==> src/rtl/key_pkg.sv <==
// Shared types and default timing for the push-button input path.
// Default timings assume the 125 MHz system clock.
package key_pkg;

    typedef enum logic [1:0] {
        IDLE       = 2'd0,
        PRESS_DB   = 2'd1,
        HELD       = 2'd2,
        RELEASE_DB = 2'd3
    } key_state_t;

    localparam int unsigned KEY_DB_20MS        = 32'd2_500_000;
    localparam int unsigned KEY_REP_START_0S5  = 32'd62_500_000;
    localparam int unsigned KEY_REP_PERIOD_0S1 = 32'd12_500_000;

endpackage

==> src/rtl/sync_2ff.sv <==
// Two-flop synchroniser for a single asynchronous level.
// RST_VAL sets the value both flops take on reset.
module sync_2ff #(
    parameter bit RST_VAL = 1'b0
) (
    input  logic clk,
    input  logic rst,
    input  logic d,
    output logic q
);

    logic meta_q, meta_d;
    logic sync_q, sync_d;

    always_comb begin
        meta_d = d;
        sync_d = meta_q;
    end

    always_ff @(posedge clk) begin
        if (rst) begin
            meta_q <= RST_VAL;
            sync_q <= RST_VAL;
        end else begin
            meta_q <= meta_d;
            sync_q <= sync_d;
        end
    end

    assign q = sync_q;

endmodule

==> src/rtl/key_debounce.sv <==
// Push-button conditioner: synchronise, debounce, emit level and press/release strobes.
// Hold auto-repeat strobes are built only when KEY_REPEAT_EN is defined.
module key_debounce
    import key_pkg::*;
#(
    parameter int unsigned DB_CNT_MAX    = KEY_DB_20MS,
    parameter int unsigned REPEAT_START  = KEY_REP_START_0S5,
    parameter int unsigned REPEAT_PERIOD = KEY_REP_PERIOD_0S1,
    parameter bit          ACTIVE_HIGH   = 1'b1
) (
    input  logic clk,
    input  logic rst,
    input  logic key_in,
    output logic key_level,
    output logic press_pulse,
    output logic release_pulse,
    output logic repeat_pulse
);

    if (DB_CNT_MAX == 0 || REPEAT_START == 0 || REPEAT_PERIOD == 0) begin : g_bad_param
        $error("key_debounce: timing parameters must be >= 1");
    end

    localparam logic [31:0] DB_LAST = 32'(DB_CNT_MAX - 1);

    logic key_norm;
    logic key_sync;

    // After this XOR, 1 always means pressed regardless of board wiring.
    assign key_norm = key_in ^ ~ACTIVE_HIGH;

    sync_2ff #(.RST_VAL(1'b0)) u_sync (
        .clk (clk),
        .rst (rst),
        .d   (key_norm),
        .q   (key_sync)
    );

    key_state_t  state_q, state_d;
    logic [31:0] cnt_q, cnt_d;
    logic        db_done;
    logic        press_q, press_d;
    logic        release_q, release_d;
    logic        level_q, level_d;

    assign db_done = (cnt_q == DB_LAST);

    always_ff @(posedge clk) begin
        if (rst) begin
            state_q <= IDLE;
            cnt_q   <= '0;
        end else begin
            state_q <= state_d;
            cnt_q   <= cnt_d;
        end
    end

    always_comb begin
        state_d = state_q;
        cnt_d   = cnt_q;
        case (state_q)
            IDLE: begin
                if (key_sync) begin
                    state_d = PRESS_DB;
                    cnt_d   = '0;
                end
            end
            PRESS_DB: begin
                if (!key_sync) begin
                    state_d = IDLE;
                    cnt_d   = '0;
                end else if (db_done) begin
                    state_d = HELD;
                    cnt_d   = '0;
                end else begin
                    cnt_d = cnt_q + 32'd1;
                end
            end
            HELD: begin
                if (!key_sync) begin
                    state_d = RELEASE_DB;
                    cnt_d   = '0;
                end
            end
            RELEASE_DB: begin
                if (key_sync) begin
                    state_d = HELD;
                    cnt_d   = '0;
                end else if (db_done) begin
                    state_d = IDLE;
                    cnt_d   = '0;
                end else begin
                    cnt_d = cnt_q + 32'd1;
                end
            end
            default: begin
                state_d = IDLE;
                cnt_d   = '0;
            end
        endcase
    end

    // Strobes fire on the edge that completes a debounce; the level follows one cycle later.
    always_comb begin
        press_d   = (state_q == PRESS_DB) && key_sync && db_done;
        release_d = (state_q == RELEASE_DB) && !key_sync && db_done;
        level_d   = level_q;
        if (press_q) begin
            level_d = 1'b1;
        end else if (release_q) begin
            level_d = 1'b0;
        end
    end

    always_ff @(posedge clk) begin
        if (rst) begin
            press_q   <= 1'b0;
            release_q <= 1'b0;
            level_q   <= 1'b0;
        end else begin
            press_q   <= press_d;
            release_q <= release_d;
            level_q   <= level_d;
        end
    end

    assign key_level     = level_q;
    assign press_pulse   = press_q;
    assign release_pulse = release_q;

`ifdef KEY_REPEAT_EN
    localparam logic [31:0] REP_START_LAST  = 32'(REPEAT_START - 1);
    localparam logic [31:0] REP_PERIOD_LAST = 32'(REPEAT_PERIOD - 1);

    logic [31:0] hold_cnt_q, hold_cnt_d;
    logic        rep_phase_q, rep_phase_d;
    logic        repeat_q, repeat_d;
    logic        hold_hit;

    // rep_phase selects between the initial delay and the steady repeat period.
    assign hold_hit = (hold_cnt_q == (rep_phase_q ? REP_PERIOD_LAST : REP_START_LAST));

    always_comb begin
        hold_cnt_d  = hold_cnt_q;
        rep_phase_d = rep_phase_q;
        repeat_d    = 1'b0;
        case (state_q)
            IDLE: begin
                hold_cnt_d  = '0;
                rep_phase_d = 1'b0;
            end
            HELD: begin
                if (hold_hit) begin
                    hold_cnt_d  = '0;
                    rep_phase_d = 1'b1;
                    repeat_d    = 1'b1;
                end else begin
                    hold_cnt_d = hold_cnt_q + 32'd1;
                end
            end
            default: begin
                // Bounce in RELEASE_DB holds the schedule where it is.
                hold_cnt_d = hold_cnt_q;
            end
        endcase
    end

    always_ff @(posedge clk) begin
        if (rst) begin
            hold_cnt_q  <= '0;
            rep_phase_q <= 1'b0;
            repeat_q    <= 1'b0;
        end else begin
            hold_cnt_q  <= hold_cnt_d;
            rep_phase_q <= rep_phase_d;
            repeat_q    <= repeat_d;
        end
    end

    assign repeat_pulse = repeat_q;
`else
    assign repeat_pulse = 1'b0;
`endif

endmodule
==> config.mk <==
export PLATFORM = asap7
export DESIGN_NAME = key_debounce
export DESIGN_NICKNAME = d
export VERILOG_FILES = /design/src/rtl/key_pkg.sv /design/src/rtl/sync_2ff.sv /design/src/rtl/key_debounce.sv
export SDC_FILE = /design/constraint.sdc
export NUM_CORES = 1
export LEC_CHECK = 0
export BUFFER_PORTS_ARGS = -buffer_cell BUFx4_ASAP7_75t_R
export CAP_MARGIN = 0
export CORE_MARGIN = 1
export CORE_UTILIZATION = 60
export CORNER = BC
export CTS_CLUSTER_DIAMETER = 40
export DETAILED_ROUTE_END_ITERATION = 10
export PLACE_DENSITY = 0.86
export SYNTH_ARGS = -nofsm -noshare
export SYNTH_HDL_FRONTEND = slang
export SYNTH_SLANG_ARGS = --single-unit
==> constraint.sdc <==
# times in ps, capacitances in fF
create_clock -name clk -period 386 [get_ports clk]
set_input_delay 38.6 -clock clk [delete_from_list [all_inputs] [get_ports clk]]
set_output_delay 38.6 -clock clk [all_outputs]
set_load 1 [all_outputs]
# Word level (Yosys, flattened, before mapping)
# Index checks and enable logic that the tools add are counted.
# Widths: inputs -> output; s select.
# totals
inputBits,3
latch_bits,0
rom_bits,0
reg_bits,39
ramBits,0
memories,0
out_inout_bits,4
word_cells,40
# op_classes
shift,0
n_mul,0
n_bitwise,0
div_mod_pow,0
magnitude_cmp,0
mux,15
n_eq_ne,8
n_addsub,1
n_reduce_logical,9
# op_table
operator,n
$mux 32,5
$pmux 32 s4,1
$add 32x1->32 const B,1
$eq 32x22->1 const B,1
$mux 2,6
$pmux 2 s4,1
$eq 2x2->1 const B,2
$logic_and 1x1->1,4
$reduce_and 4->1,1
$ne 3x2->1 const B,1
$ne 3x3->1 const B,1
$eq 2x1->1 const B,1
$logic_not 2->1,1
$mux 1,2
$ne 2x1->1 const B,1
$ne 2x2->1 const B,1
$reduce_and 2->1,1
$reduce_bool 2->1,1
$logic_not 1->1,1

# Longest topological paths before layout
# Gate-level depths: netlist (run 1).
# depth
depth_word,4
ltp_mapped,7
ltp_nobuf,6

# By module
# Synthesis (run 1) repeated with hierarchy kept, for this count alone.
# hier_totals
hier_cells,238
hier_area_um2,30.793
# by_module_without_submodules
module,cells_per_inst,seq_area_each_um2,n_inst,area_each_um2
key_debounce,232,10.789,1,29.874
sync_2ff,6,0.583,1,0.919

# Worst setup path after synthesis (run 1)
# OpenSTA, ideal clock, no wires.
# synth_timing
path_type,flip-flop to flip-flop
from,register cnt_q[2]
to,register cnt_q[26]
required_ps,370.8
path_stages_with_launch,8
setup_slack_ps,161.6
setup_time_ps,15.2
synth_period_minus_slack_ps,224.4
n_path_buf,1
t_arrival_ps,209.2
path_cell_list,DFFHQNx1 -> OR5x1 -> AO211x2 -> BUFx6f -> OR3x1 -> OR5x1 -> NAND2x1 -> AND3x2
# synth_between
elab_chain_len,4
elab_cells_between_ends,6
cone_classes,add/sub (1); eq/ne (1); mux (4)
# synth_lines
item,line,rtl
start: declaration,key_debounce.sv:40,"logic [31:0] cnt_q, cnt_d;"
start signal: assignment,key_debounce.sv:54,cnt_q <= cnt_d;
$add 32x1->32 / $eq 32x22->1 (equally long branches),"key_debounce.sv:76, key_debounce.sv:93, key_debounce.sv:46",
$mux 32 *,"key_debounce.sv:72, key_debounce.sv:89",
$mux 32 (on tied branches),"key_debounce.sv:86, key_debounce.sv:69",
$pmux 32 s4 *,key_debounce.sv:61,case (state_q)
# Mark *: on every way between the ends. The rest lies on a longest branch, timed or not.
# A chain may end at the register's enable or synchronous reset.

# Worst setup path in the final report (run 1)
# layout_timing
from,register cnt_q[15]
to,register cnt_q[31]
# Same word-level chain as after synthesis.

==> results of run 1 <==
-- power by group through the flow --
stage          clock network, mW  registers (mW)  logic [mW]
3_5_place_dp                   0           0.159     0.00773
2_1_floorplan                  0           0.159     0.00721
4_1_cts                    0.117           0.153     0.00774
6_report                   0.117           0.153     0.00777
3_3_place_gp                   0           0.159     0.00763
5_1_grt                    0.121           0.153     0.00809
-- metrics by stage --
stage          instances  instance area (µm²)  power [mW]  worst slack, ps
5_1_grt              242                 27.6       0.283              117
3_5_place_dp         234                 26.5       0.167              130
3_3_place_gp         234                 26.5       0.167              133
6_report             242                 27.6       0.278              126
2_1_floorplan        188                 25.1       0.166              162
4_1_cts              242                 27.6       0.277              133
-- state kept, by name, summed over array words and instances, names as in the netlist --
name,cells
state_q,2
cnt_q,32
press_pulse,1
key_level,1
release_pulse,1
u_sync.q,1
u_sync.meta_q,1
-- cells in the final DEF (no fill, tap or decap), types with 2 or more instances in the layout --
cell and instances:
INVx1 16, OR4x1 7, XNOR2x2 6, OR2x2 11, NAND2x1 17, NOR2x1 6
BUFx2 5, AND4x1 6, OR3x1 12, OR5x1 3, DFFHQNx1 39, BUFx4f 2
AND3x1 28, BUFx4 5, AO21x1 4, XOR2x2 5, AND2x2 14, OAI21x1 4
-- final cells by class --
type	count	area, µm²	area share [%]
multi-input combinational	127	12.6	45.6
clock buffer	8	1.04	3.76
timing repair buffer	5	0.510	1.85
sequential	39	11.4	41.3
inverter	16	0.700	2.54
tap	46	1.34	4.87
tie	1	0.0437	0.159
-- kinds of logic (layout without fill, tap and decap cells) --
kind of cell | Yosys count | in the layout
AO/OA/AOI/OAI | 10 | 10
XOR/XNOR | 11 | 11
buffers and inverters | 21 | 29
other | 1 | 1
AND/OR/NAND/NOR | 106 | 106
flip-flops | 39 | 39
-- worst paths after layout --
| kind | cells after the start | endpoint | slack [ps] | startpoint |
|---|---|---|---|---|
| setup / recovery | 6 | cnt_q[31]$_SDFFE_PP0P_ | 126 | cnt_q[15]$_SDFFE_PP0P_ |
| hold / removal | 2 | u_sync.q$_SDFF_PP0_ | 9 | rst |
| setup reg to reg | 6 | cnt_q[31]$_SDFFE_PP0P_ | 126 | cnt_q[15]$_SDFFE_PP0P_ |
| hold reg to reg | 1 | u_sync.q$_SDFF_PP0_ | 36 | u_sync.meta_q$_SDFF_PP0_ |
-- per-layer routing --
layer / routed length, µm / vias to the layer above / global-route usage [%]
M7: 0 / - / 0
M2: 142 / 799 / 13.9
M3: 173 / 44 / 13.6
M6: 0 / 0 / 0
M5: 9 / 0 / 2.52
M1: - / 642 / -
M4: 17 / 11 / 2.70
==> results.sh, run 1 <==
export IMPL_status="finished, final reports clean"
export IMPL_slew_headroom_pct=49.4
export IMPL_cts_resized=0
export IMPL_cp_num_buf_inv=0
export IMPL_drv_cap=0
export IMPL_dieWidth_um=8.47
export IMPL_crit_required_ps=426
export IMPL_arrival_ps=300
export IMPL_crit_chain="AND4x1, AND3x1, AND3x1, AND3x1, NOR3x1, AND2x2"
export IMPL_synth_area_um2=25.1
export IMPL_synth_area_leaders="DFFHQNx1 45%, AND3x1 9.8%, NAND2x1 5.9%"
export IMPL_p_comb_share_pct=2.8
export IMPL_cpLargestDelayFamily="simple AND/OR/NAND/NOR gates"
export IMPL_grt_pass1_vias=1461
export IMPL_vias=1496
export IMPL_path_max_fanout=32
export IMPL_min_period_ps=260
export IMPL_max_stage_delay_ps=70
export IMPL_ys_seq_area_share_pct=45.3
export IMPL_clockBufferDepth=2
export IMPL_grt_max_degree=33
export IMPL_cts_setup_buffers=0
export IMPL_clock_fmax_mhz=3850
export IMPL_post_route_drc_count=0
export IMPL_root_buffer="BUFx2"
export IMPL_dieArea_um2=71.7
export IMPL_syn_to_final_growth_pct=9.76
export IMPL_hold_worst_slack_ps=8.72
export IMPL_yosys_area_share_simple_pct=38.4
export IMPL_synth_compound_area_share_pct=4.59
export IMPL_drt_pass1_iterations=2
export IMPL_rows=23
export IMPL_cts_sinks=39
export IMPL_ys_types=22
export IMPL_synthFlopType="DFFHQNx1"
export IMPL_dp_hpwl_um=253
export IMPL_synth_cells=188
export IMPL_seqPwrFrac_pct=55.1
export IMPL_ys_warn_count=1
export IMPL_fillers=182
export IMPL_drive_gt1_share_pct=26.5
export IMPL_io_buffers=5
export IMPL_viasPerCell=6.18
export IMPL_clk_latency_ps=40
export IMPL_syn_nets=191
export IMPL_n_antenna_cell=0
export IMPL_yosysMostFrequentCell="DFFHQNx1"
export IMPL_die_y_um=8.47
export IMPL_async_flop_share_pct=0
export IMPL_cts_buffers=5
export IMPL_hp_class="input pin to flip-flop"
export IMPL_max_slew_worst_pin_slew_ps=162
export IMPL_finalCoreUtilization_pct=69.1
export IMPL_power_density_nw_per_um2=10100
export IMPL_finalClockSkew_ps=3.59
export IMPL_worstSetupStartpointType="flip-flop"
export IMPL_setup_viol=0
export IMPL_hold_viol=0
export IMPL_final_max_slew_viol_count=0
export IMPL_power_share_clock_pct=42.1
export IMPL_coreArea_um2=39.9
export IMPL_wl_per_cell_um=1.41
export IMPL_synth_seq_cells=39
export IMPL_clkTransAtPathRegs_ps=28
export IMPL_worst_ir_drop_vdd_mv=3.87
export IMPL_finalSetupTns_ps=0
export IMPL_grtUsageTotal_pct=6.68
export IMPL_p_sw_mw=0.0583
export IMPL_routed_wl_um=342
export IMPL_synth_area_leader_cell="DFFHQNx1"
export IMPL_cp_common_cell="AND3x1"
export IMPL_synth_fa_ha_area_share_pct=0
export IMPL_grt_pass1_wl_um=590
export IMPL_synth_commonest_cells="39 x DFFHQNx1, 28 x AND3x1, 17 x NAND2x1"
export IMPL_synth_top_area_share_pct=45.3
export IMPL_ant_nets=0
export IMPL_cts_htree_levels=2
export IMPL_io_pins=7
export IMPL_cp_end_kind="flip-flop"
export IMPL_fin_nets=198
export IMPL_critPathKind="flip-flop to flip-flop"
export IMPL_start_util_pct=62.9
export IMPL_cts_hold_buf=0
export IMPL_power_internal_mw=0.219
export IMPL_synth_xor_area_share_pct=7.03
export IMPL_critPathSlowestCell="NOR3x1"
export IMPL_grt_ovfl_total=0
export IMPL_p_sw_share_pct=21.0
export IMPL_synth_avg_cell_area_um2=0.134
export IMPL_p_leak_nw=17.0
export IMPL_tritoncts="done"
export IMPL_globalplace_congestion=0.488
export IMPL_drtIter0Drc=55
export IMPL_synth_comb_area_leader="simple AND/OR/NAND/NOR gates"
export IMPL_fin_crit_sh_pct=67.4
export IMPL_grt_setup_unrepaired="no"
No activity file was read; power rests on OpenSTA's default activity.
==> run 2: changes to the inputs <==
==> constraint.sdc (replaced) <==
# times in ps, capacitances in fF
create_clock -name clk -period 250 [get_ports clk]
set_input_delay 25 -clock clk [delete_from_list [all_inputs] [get_ports clk]]
set_output_delay 25 -clock clk [all_outputs]
set_load 1 [all_outputs]
==> run 2 against run 1 <==
Effect of this change: die area unchanged; final area up 2.4%; core utilization grew 1.6 points; worst setup slack worse by 110 ps; worst hold slack got worse by 2.9 ps; sequential power is 54% higher; first-iteration DRC count is 69% lower; clock power is 52% higher; global-route usage grew 0.40 points; clock skew up 1.3 ps; maximum frequency is 11% higher; critical endpoint is now cnt_q[27]$_SDFFE_PP0P_.
==> results.sh, run 2 (synthesis gave the netlist of run 1 again) <==
export IMPL_viasPerCell=6.19
export IMPL_coreArea_um2=39.9
export IMPL_grt_max_degree=23
export IMPL_root_buffer="BUFx2"
export IMPL_wl_per_cell_um=1.44
export IMPL_fin_nets=206
export IMPL_finalSetupTns_ps=0
export IMPL_m2_usage_pct=14.5
export IMPL_clk_latency_ps=41
export IMPL_grt_pass1_vias=1492
export IMPL_grt_ovfl_total=0
export IMPL_grt_pass1_wl_um=623
export IMPL_m4_usage_pct=2.64
export IMPL_path_max_fanout=4
export IMPL_grt_setup_unrepaired="no"
export IMPL_fin_crit_sh_pct=93.7
export IMPL_arrival_ps=267
export IMPL_p_leak_nw=17.9
export IMPL_clockBufferDepth=2
export IMPL_tritoncts="done"
export IMPL_dp_hpwl_um=271
export IMPL_dieArea_um2=71.7
export IMPL_rows=23
export IMPL_slew_headroom_pct=87.6
export IMPL_globalplace_congestion=0.506
export IMPL_drt_pass1_iterations=2
export IMPL_grtUsageTotal_pct=7.08
export IMPL_cts_htree_levels=2
export IMPL_p_sw_mw=0.0939
export IMPL_drv_cap=0
export IMPL_hold_viol=0
export IMPL_busiest_layer="M3"
export IMPL_fillers=194
export IMPL_vias=1548
export IMPL_setup_viol=0
export IMPL_p_comb_share_pct=3.3
export IMPL_drtIter0Drc=17
export IMPL_dp_cells=240
export IMPL_largest_reg_flops=32
export IMPL_clkTransAtPathRegs_ps=28
export IMPL_finalCoreUtilization_pct=70.7
export IMPL_p_sw_share_pct=21.9
export IMPL_power_internal_mw=0.335
export IMPL_cts_sinks=39
export IMPL_worst_ir_drop_vdd_mv=5.13
export IMPL_finalClockSkew_ps=4.85
export IMPL_finalNonFillerCells=250
export IMPL_drive_gt1_share_pct=29.4
export IMPL_ant_nets=0
export IMPL_crit_required_ps=282
export IMPL_worstSetupStartpointType="flip-flop"
export IMPL_start_util_pct=62.9
export IMPL_top_regs="cnt_q: 32 flops, state_q: 2 flops"
export IMPL_multiInputGateArea_um2=12.6
export IMPL_dieWidth_um=8.47
export IMPL_critPathKind="flip-flop to flip-flop"
export IMPL_min_period_ps=234
export IMPL_n_antenna_cell=0
export IMPL_io_pins=7
export IMPL_max_slew_worst_pin_slew_ps=39.6
export IMPL_seqPwrFrac_pct=55.1
export IMPL_regMostFlops="cnt_q"
export IMPL_globalRoutem3Util_pct=15.1
export IMPL_power_density_nw_per_um2=15200
export IMPL_cp_end_kind="flip-flop"
export IMPL_die_y_um=8.47
export IMPL_routed_wl_um=359
export IMPL_clock_fmax_mhz=4270
export IMPL_post_route_drc_count=0
export IMPL_hp_class="input pin to flip-flop"
export IMPL_r2r_slack_ps=16
export IMPL_final_common_cell="DFFHQNx1"
export IMPL_cts_buffers=5
export IMPL_final_cell_mix="39 x DFFHQNx1, 28 x AND3x1, 17 x NAND2x1, 16 x INVx1, 14 x AND2x2"
export IMPL_final_max_slew_viol_count=0
export IMPL_ff_latch_area_um2=11.4
export IMPL_io_buffers=5
export IMPL_status="finished, final reports clean"
export IMPL_syn_to_final_growth_pct=12.4
export IMPL_power_share_clock_pct=41.6
-- run 2: changes by cell type in the layout (fill, tap and decap cells not counted) --
cell,previous run,this run
INVx5,0,1
BUFx4f,2,1
BUFx2,5,7
BUFx3,0,6
-- run 2: area by class of cell --
type	count	area share, %
Multi-Input combinational cell	127	44.5
Sequential cell	39	40.3
Tap cell	46	4.75
Timing Repair Buffer	13	4.19
Clock buffer	7	3.26
Inverter	16	2.48
Clock inverter	1	0.362
Tie cell	1	0.155
-- run 2: worst max-delay path, stage by stage, from the launching register on --
cell and delay (ps):
DFFHQNx1 49, OR4x1 35, OR4x1 33, OR3x1 30, OR4x1 36, XOR2x2 28
AND2x2 14
-- run 2: timing repair --
item / CTS / global route
setup buffers: 0 / 0
setup endpoints to repair: 0 / 0
hold endpoints to repair: 2 / 0
hold buffers: 2 / 0
gates resized for setup: 0 / 0
-- run 2: routing by layer --
metal	vias up	part of all wire (%)	wire length [µm]
M2	816	38	135
M6	0	0	0
M7	-	0	0
M1	658	-	-
M3	63	54	193
M5	0	1.7	6
M4	11	6.4	23
-- run 2: per-stage QoR --
step	setup WS [ps]	total power, mW	hold slack, ps	cell area [µm²]
floorplan	25.6	0.257	20.2	25.1
global placement	23.0	0.259	33.5	27.0
detailed placement	17.3	0.259	33.5	27.0
CTS	17.0	0.429	5.58	28.2
global route	11.5	0.436	4.58	28.2
finish	15.7	0.429	5.80	28.2
-- run 2: final timing paths --
kind,end,cells after the start,startpoint
setup / recovery,cnt_q[27]$_SDFFE_PP0P_,6,cnt_q[15]$_SDFFE_PP0P_
hold / removal,u_sync.q$_SDFF_PP0_,3,rst
setup reg to reg,cnt_q[27]$_SDFFE_PP0P_,6,cnt_q[15]$_SDFFE_PP0P_
hold reg to reg,u_sync.q$_SDFF_PP0_,1,u_sync.meta_q$_SDFF_PP0_
-- run 2: power by group through the flow --
stage	Combinational (mW)	Sequential, mW	Clock (mW)
floorplan	0.0111	0.246	0
global placement	0.0132	0.246	0
detailed placement	0.0135	0.246	0
CTS	0.0142	0.236	0.179
global route	0.0148	0.236	0.184
finish	0.0141	0.236	0.178
==> run 3: changes to the inputs <==
--- a/config.mk
+++ b/config.mk
@@ -8,11 +8,12 @@
 export BUFFER_PORTS_ARGS = -buffer_cell BUFx4_ASAP7_75t_R
 export CAP_MARGIN = 0
 export CORE_MARGIN = 1
-export CORE_UTILIZATION = 60
+export CORE_UTILIZATION = 30
 export CORNER = BC
 export CTS_CLUSTER_DIAMETER = 40
 export DETAILED_ROUTE_END_ITERATION = 10
-export PLACE_DENSITY = 0.86
+export PLACE_DENSITY = 0.53
+export REMOVE_ABC_BUFFERS = 1
 export SYNTH_ARGS = -nofsm -noshare
 export SYNTH_HDL_FRONTEND = slang
 export SYNTH_SLANG_ARGS = --single-unit
==> run 3 against run 2 <==
Effect of this change: clock power is 42% lower; routed wire length up 3.1%; clock skew down 1.8 ps; via count decreased by 2.3%; die area is 73% higher; combinational power rose by 6%; first-iteration DRC count is 24% higher; global-route usage decreased by 3.2 points.
==> results.sh, run 3 (synthesis gave the netlist of run 1 again) <==
export IMPL_root_buffer="BUFx2"
export IMPL_path_max_fanout=12
export IMPL_dp_hpwl_um=264
export IMPL_ant_nets=0
export IMPL_grt_pass1_wl_um=630
export IMPL_cp_end_kind="flip-flop"
export IMPL_viasPerCell=5.65
export IMPL_cts_buffers=5
export IMPL_cts_resized=0
export IMPL_dieWidth_um=11.1
export IMPL_fin_nets=206
export IMPL_grt_ovfl_total=0
export IMPL_clock_fmax_mhz=4310
export IMPL_fillers=391
export IMPL_routed_wl_um=370
export IMPL_cts_sinks=39
export IMPL_setup_viol=0
export IMPL_finalCoreUtilization_pct=35.0
export IMPL_worstSetupStartpointType="flip-flop"
export IMPL_drtIter0Drc=21
export IMPL_cts_setup_buffers=0
export IMPL_status="finished, final reports clean"
export IMPL_clk_latency_ps=38
export IMPL_regMostFlops="cnt_q"
export IMPL_hp_class="input pin to flip-flop"
export IMPL_final_max_slew_viol_count=0
export IMPL_drive_gt1_share_pct=28.7
export IMPL_clkTransAtPathRegs_ps=24
export IMPL_cts_htree_levels=2
export IMPL_max_slew_worst_pin_slew_ps=35.9
export IMPL_crit_required_ps=281
export IMPL_die_y_um=11.1
export IMPL_rows=33
export IMPL_grtUsageTotal_pct=3.91
export IMPL_wl_per_cell_um=1.38
export IMPL_slew_headroom_pct=88.8
export IMPL_critPathKind="flip-flop to flip-flop"
export IMPL_largest_reg_flops=32
export IMPL_top_regs="cnt_q: 32 flops, state_q: 2 flops"
export IMPL_n_antenna_cell=0
export IMPL_syn_to_final_growth_pct=12.7
export IMPL_grt_pass1_vias=1437
export IMPL_io_buffers=5
export IMPL_finalClockSkew_ps=3.04
export IMPL_tritoncts="done"
export IMPL_fin_crit_sh_pct=92.7
export IMPL_worst_ir_drop_vdd_mv=2.05
export IMPL_io_pins=7
export IMPL_hold_viol=0
export IMPL_p_leak_nw=17.5
export IMPL_coreArea_um2=80.8
export IMPL_finalSetupTns_ps=0
export IMPL_start_util_pct=31.1
export IMPL_cts_hold_buf=1
export IMPL_dieArea_um2=124
export IMPL_final_cell_mix="39 x DFFHQNx1, 28 x AND3x1, 17 x NAND2x1, 16 x INVx1, 14 x AND2x2"
export IMPL_post_route_drc_count=0
export IMPL_clockBufferDepth=2
export IMPL_power_density_nw_per_um2=12500
export IMPL_grt_max_degree=33
export IMPL_final_common_cell="DFFHQNx1"
export IMPL_globalplace_congestion=0.491
export IMPL_drt_pass1_iterations=2
export IMPL_arrival_ps=263
export IMPL_drv_cap=0
export IMPL_min_period_ps=232
export IMPL_vias=1513
export IMPL_grt_setup_unrepaired="no"
-- run 3: report_power, final --
| group | switching (mW) | total, mW | internal, mW |
|---|---|---|---|
| combinational | 0.00829 | 0.0149 | 0.00656 |
| clock | 0.0703 | 0.103 | 0.0323 |
| sequential | 0.000956 | 0.236 | 0.235 |
-- run 3: through the flow --
step	total power, mW	area (µm²)	setup slack, ps	hold slack [ps]	std cells
floorplan	0.255	24.7	15.3	20.2	183
global placement	0.260	27.8	20.2	32.8	261
detailed placement	0.260	27.8	17.8	33.4	261
CTS	0.356	28.3	20.3	1.66	268
global route	0.362	28.3	13.5	0.673	268
finish	0.353	28.3	18.2	1.78	268
-- run 3: final cells by class --
| cell class | instances | area, µm² | share of cell area (%) |
|---|---|---|---|
| Inverter | 16 | 0.700 | 2.47 |
| Multi-Input combinational cell | 127 | 12.6 | 44.4 |
| Tie cell | 1 | 0.0437 | 0.155 |
| Timing Repair Buffer | 13 | 1.25 | 4.43 |
| Tap cell | 66 | 1.92 | 6.80 |
| Sequential cell | 39 | 11.4 | 40.2 |
| Clock buffer | 6 | 0.437 | 1.55 |
-- run 3: per-layer routing --
metal / vias up / routed length [µm] / global-route usage (%)
M1: 656 / - / -
M2: 817 / 173 / 9.25
M3: 28 / 172 / 7.39
M4: 12 / 13 / 1.34
M5: 0 / 10 / 1.05
M6: 0 / 0 / 0
M7: - / 0 / 0
-- run 3: worst max-delay path, stage by stage (launching register included) --
cell      delay, ps
DFFHQNx1         46
OR5x1            42
AO211x2          32
OR3x1            27
OR4x1            35
XOR2x2           28
AND2x2           14
-- run 3: path summary, 6_finish.rpt --
check                           start                        to  slack, ps  cells past startpoint
max reg2reg     cnt_q[3]$_SDFFE_PP0P_    cnt_q[27]$_SDFFE_PP0P_         18                      6
max             cnt_q[3]$_SDFFE_PP0P_    cnt_q[27]$_SDFFE_PP0P_         18                      6
min reg2reg  u_sync.meta_q$_SDFF_PP0_       u_sync.q$_SDFF_PP0_         34                      1
min                            key_in  u_sync.meta_q$_SDFF_PP0_          2                      2
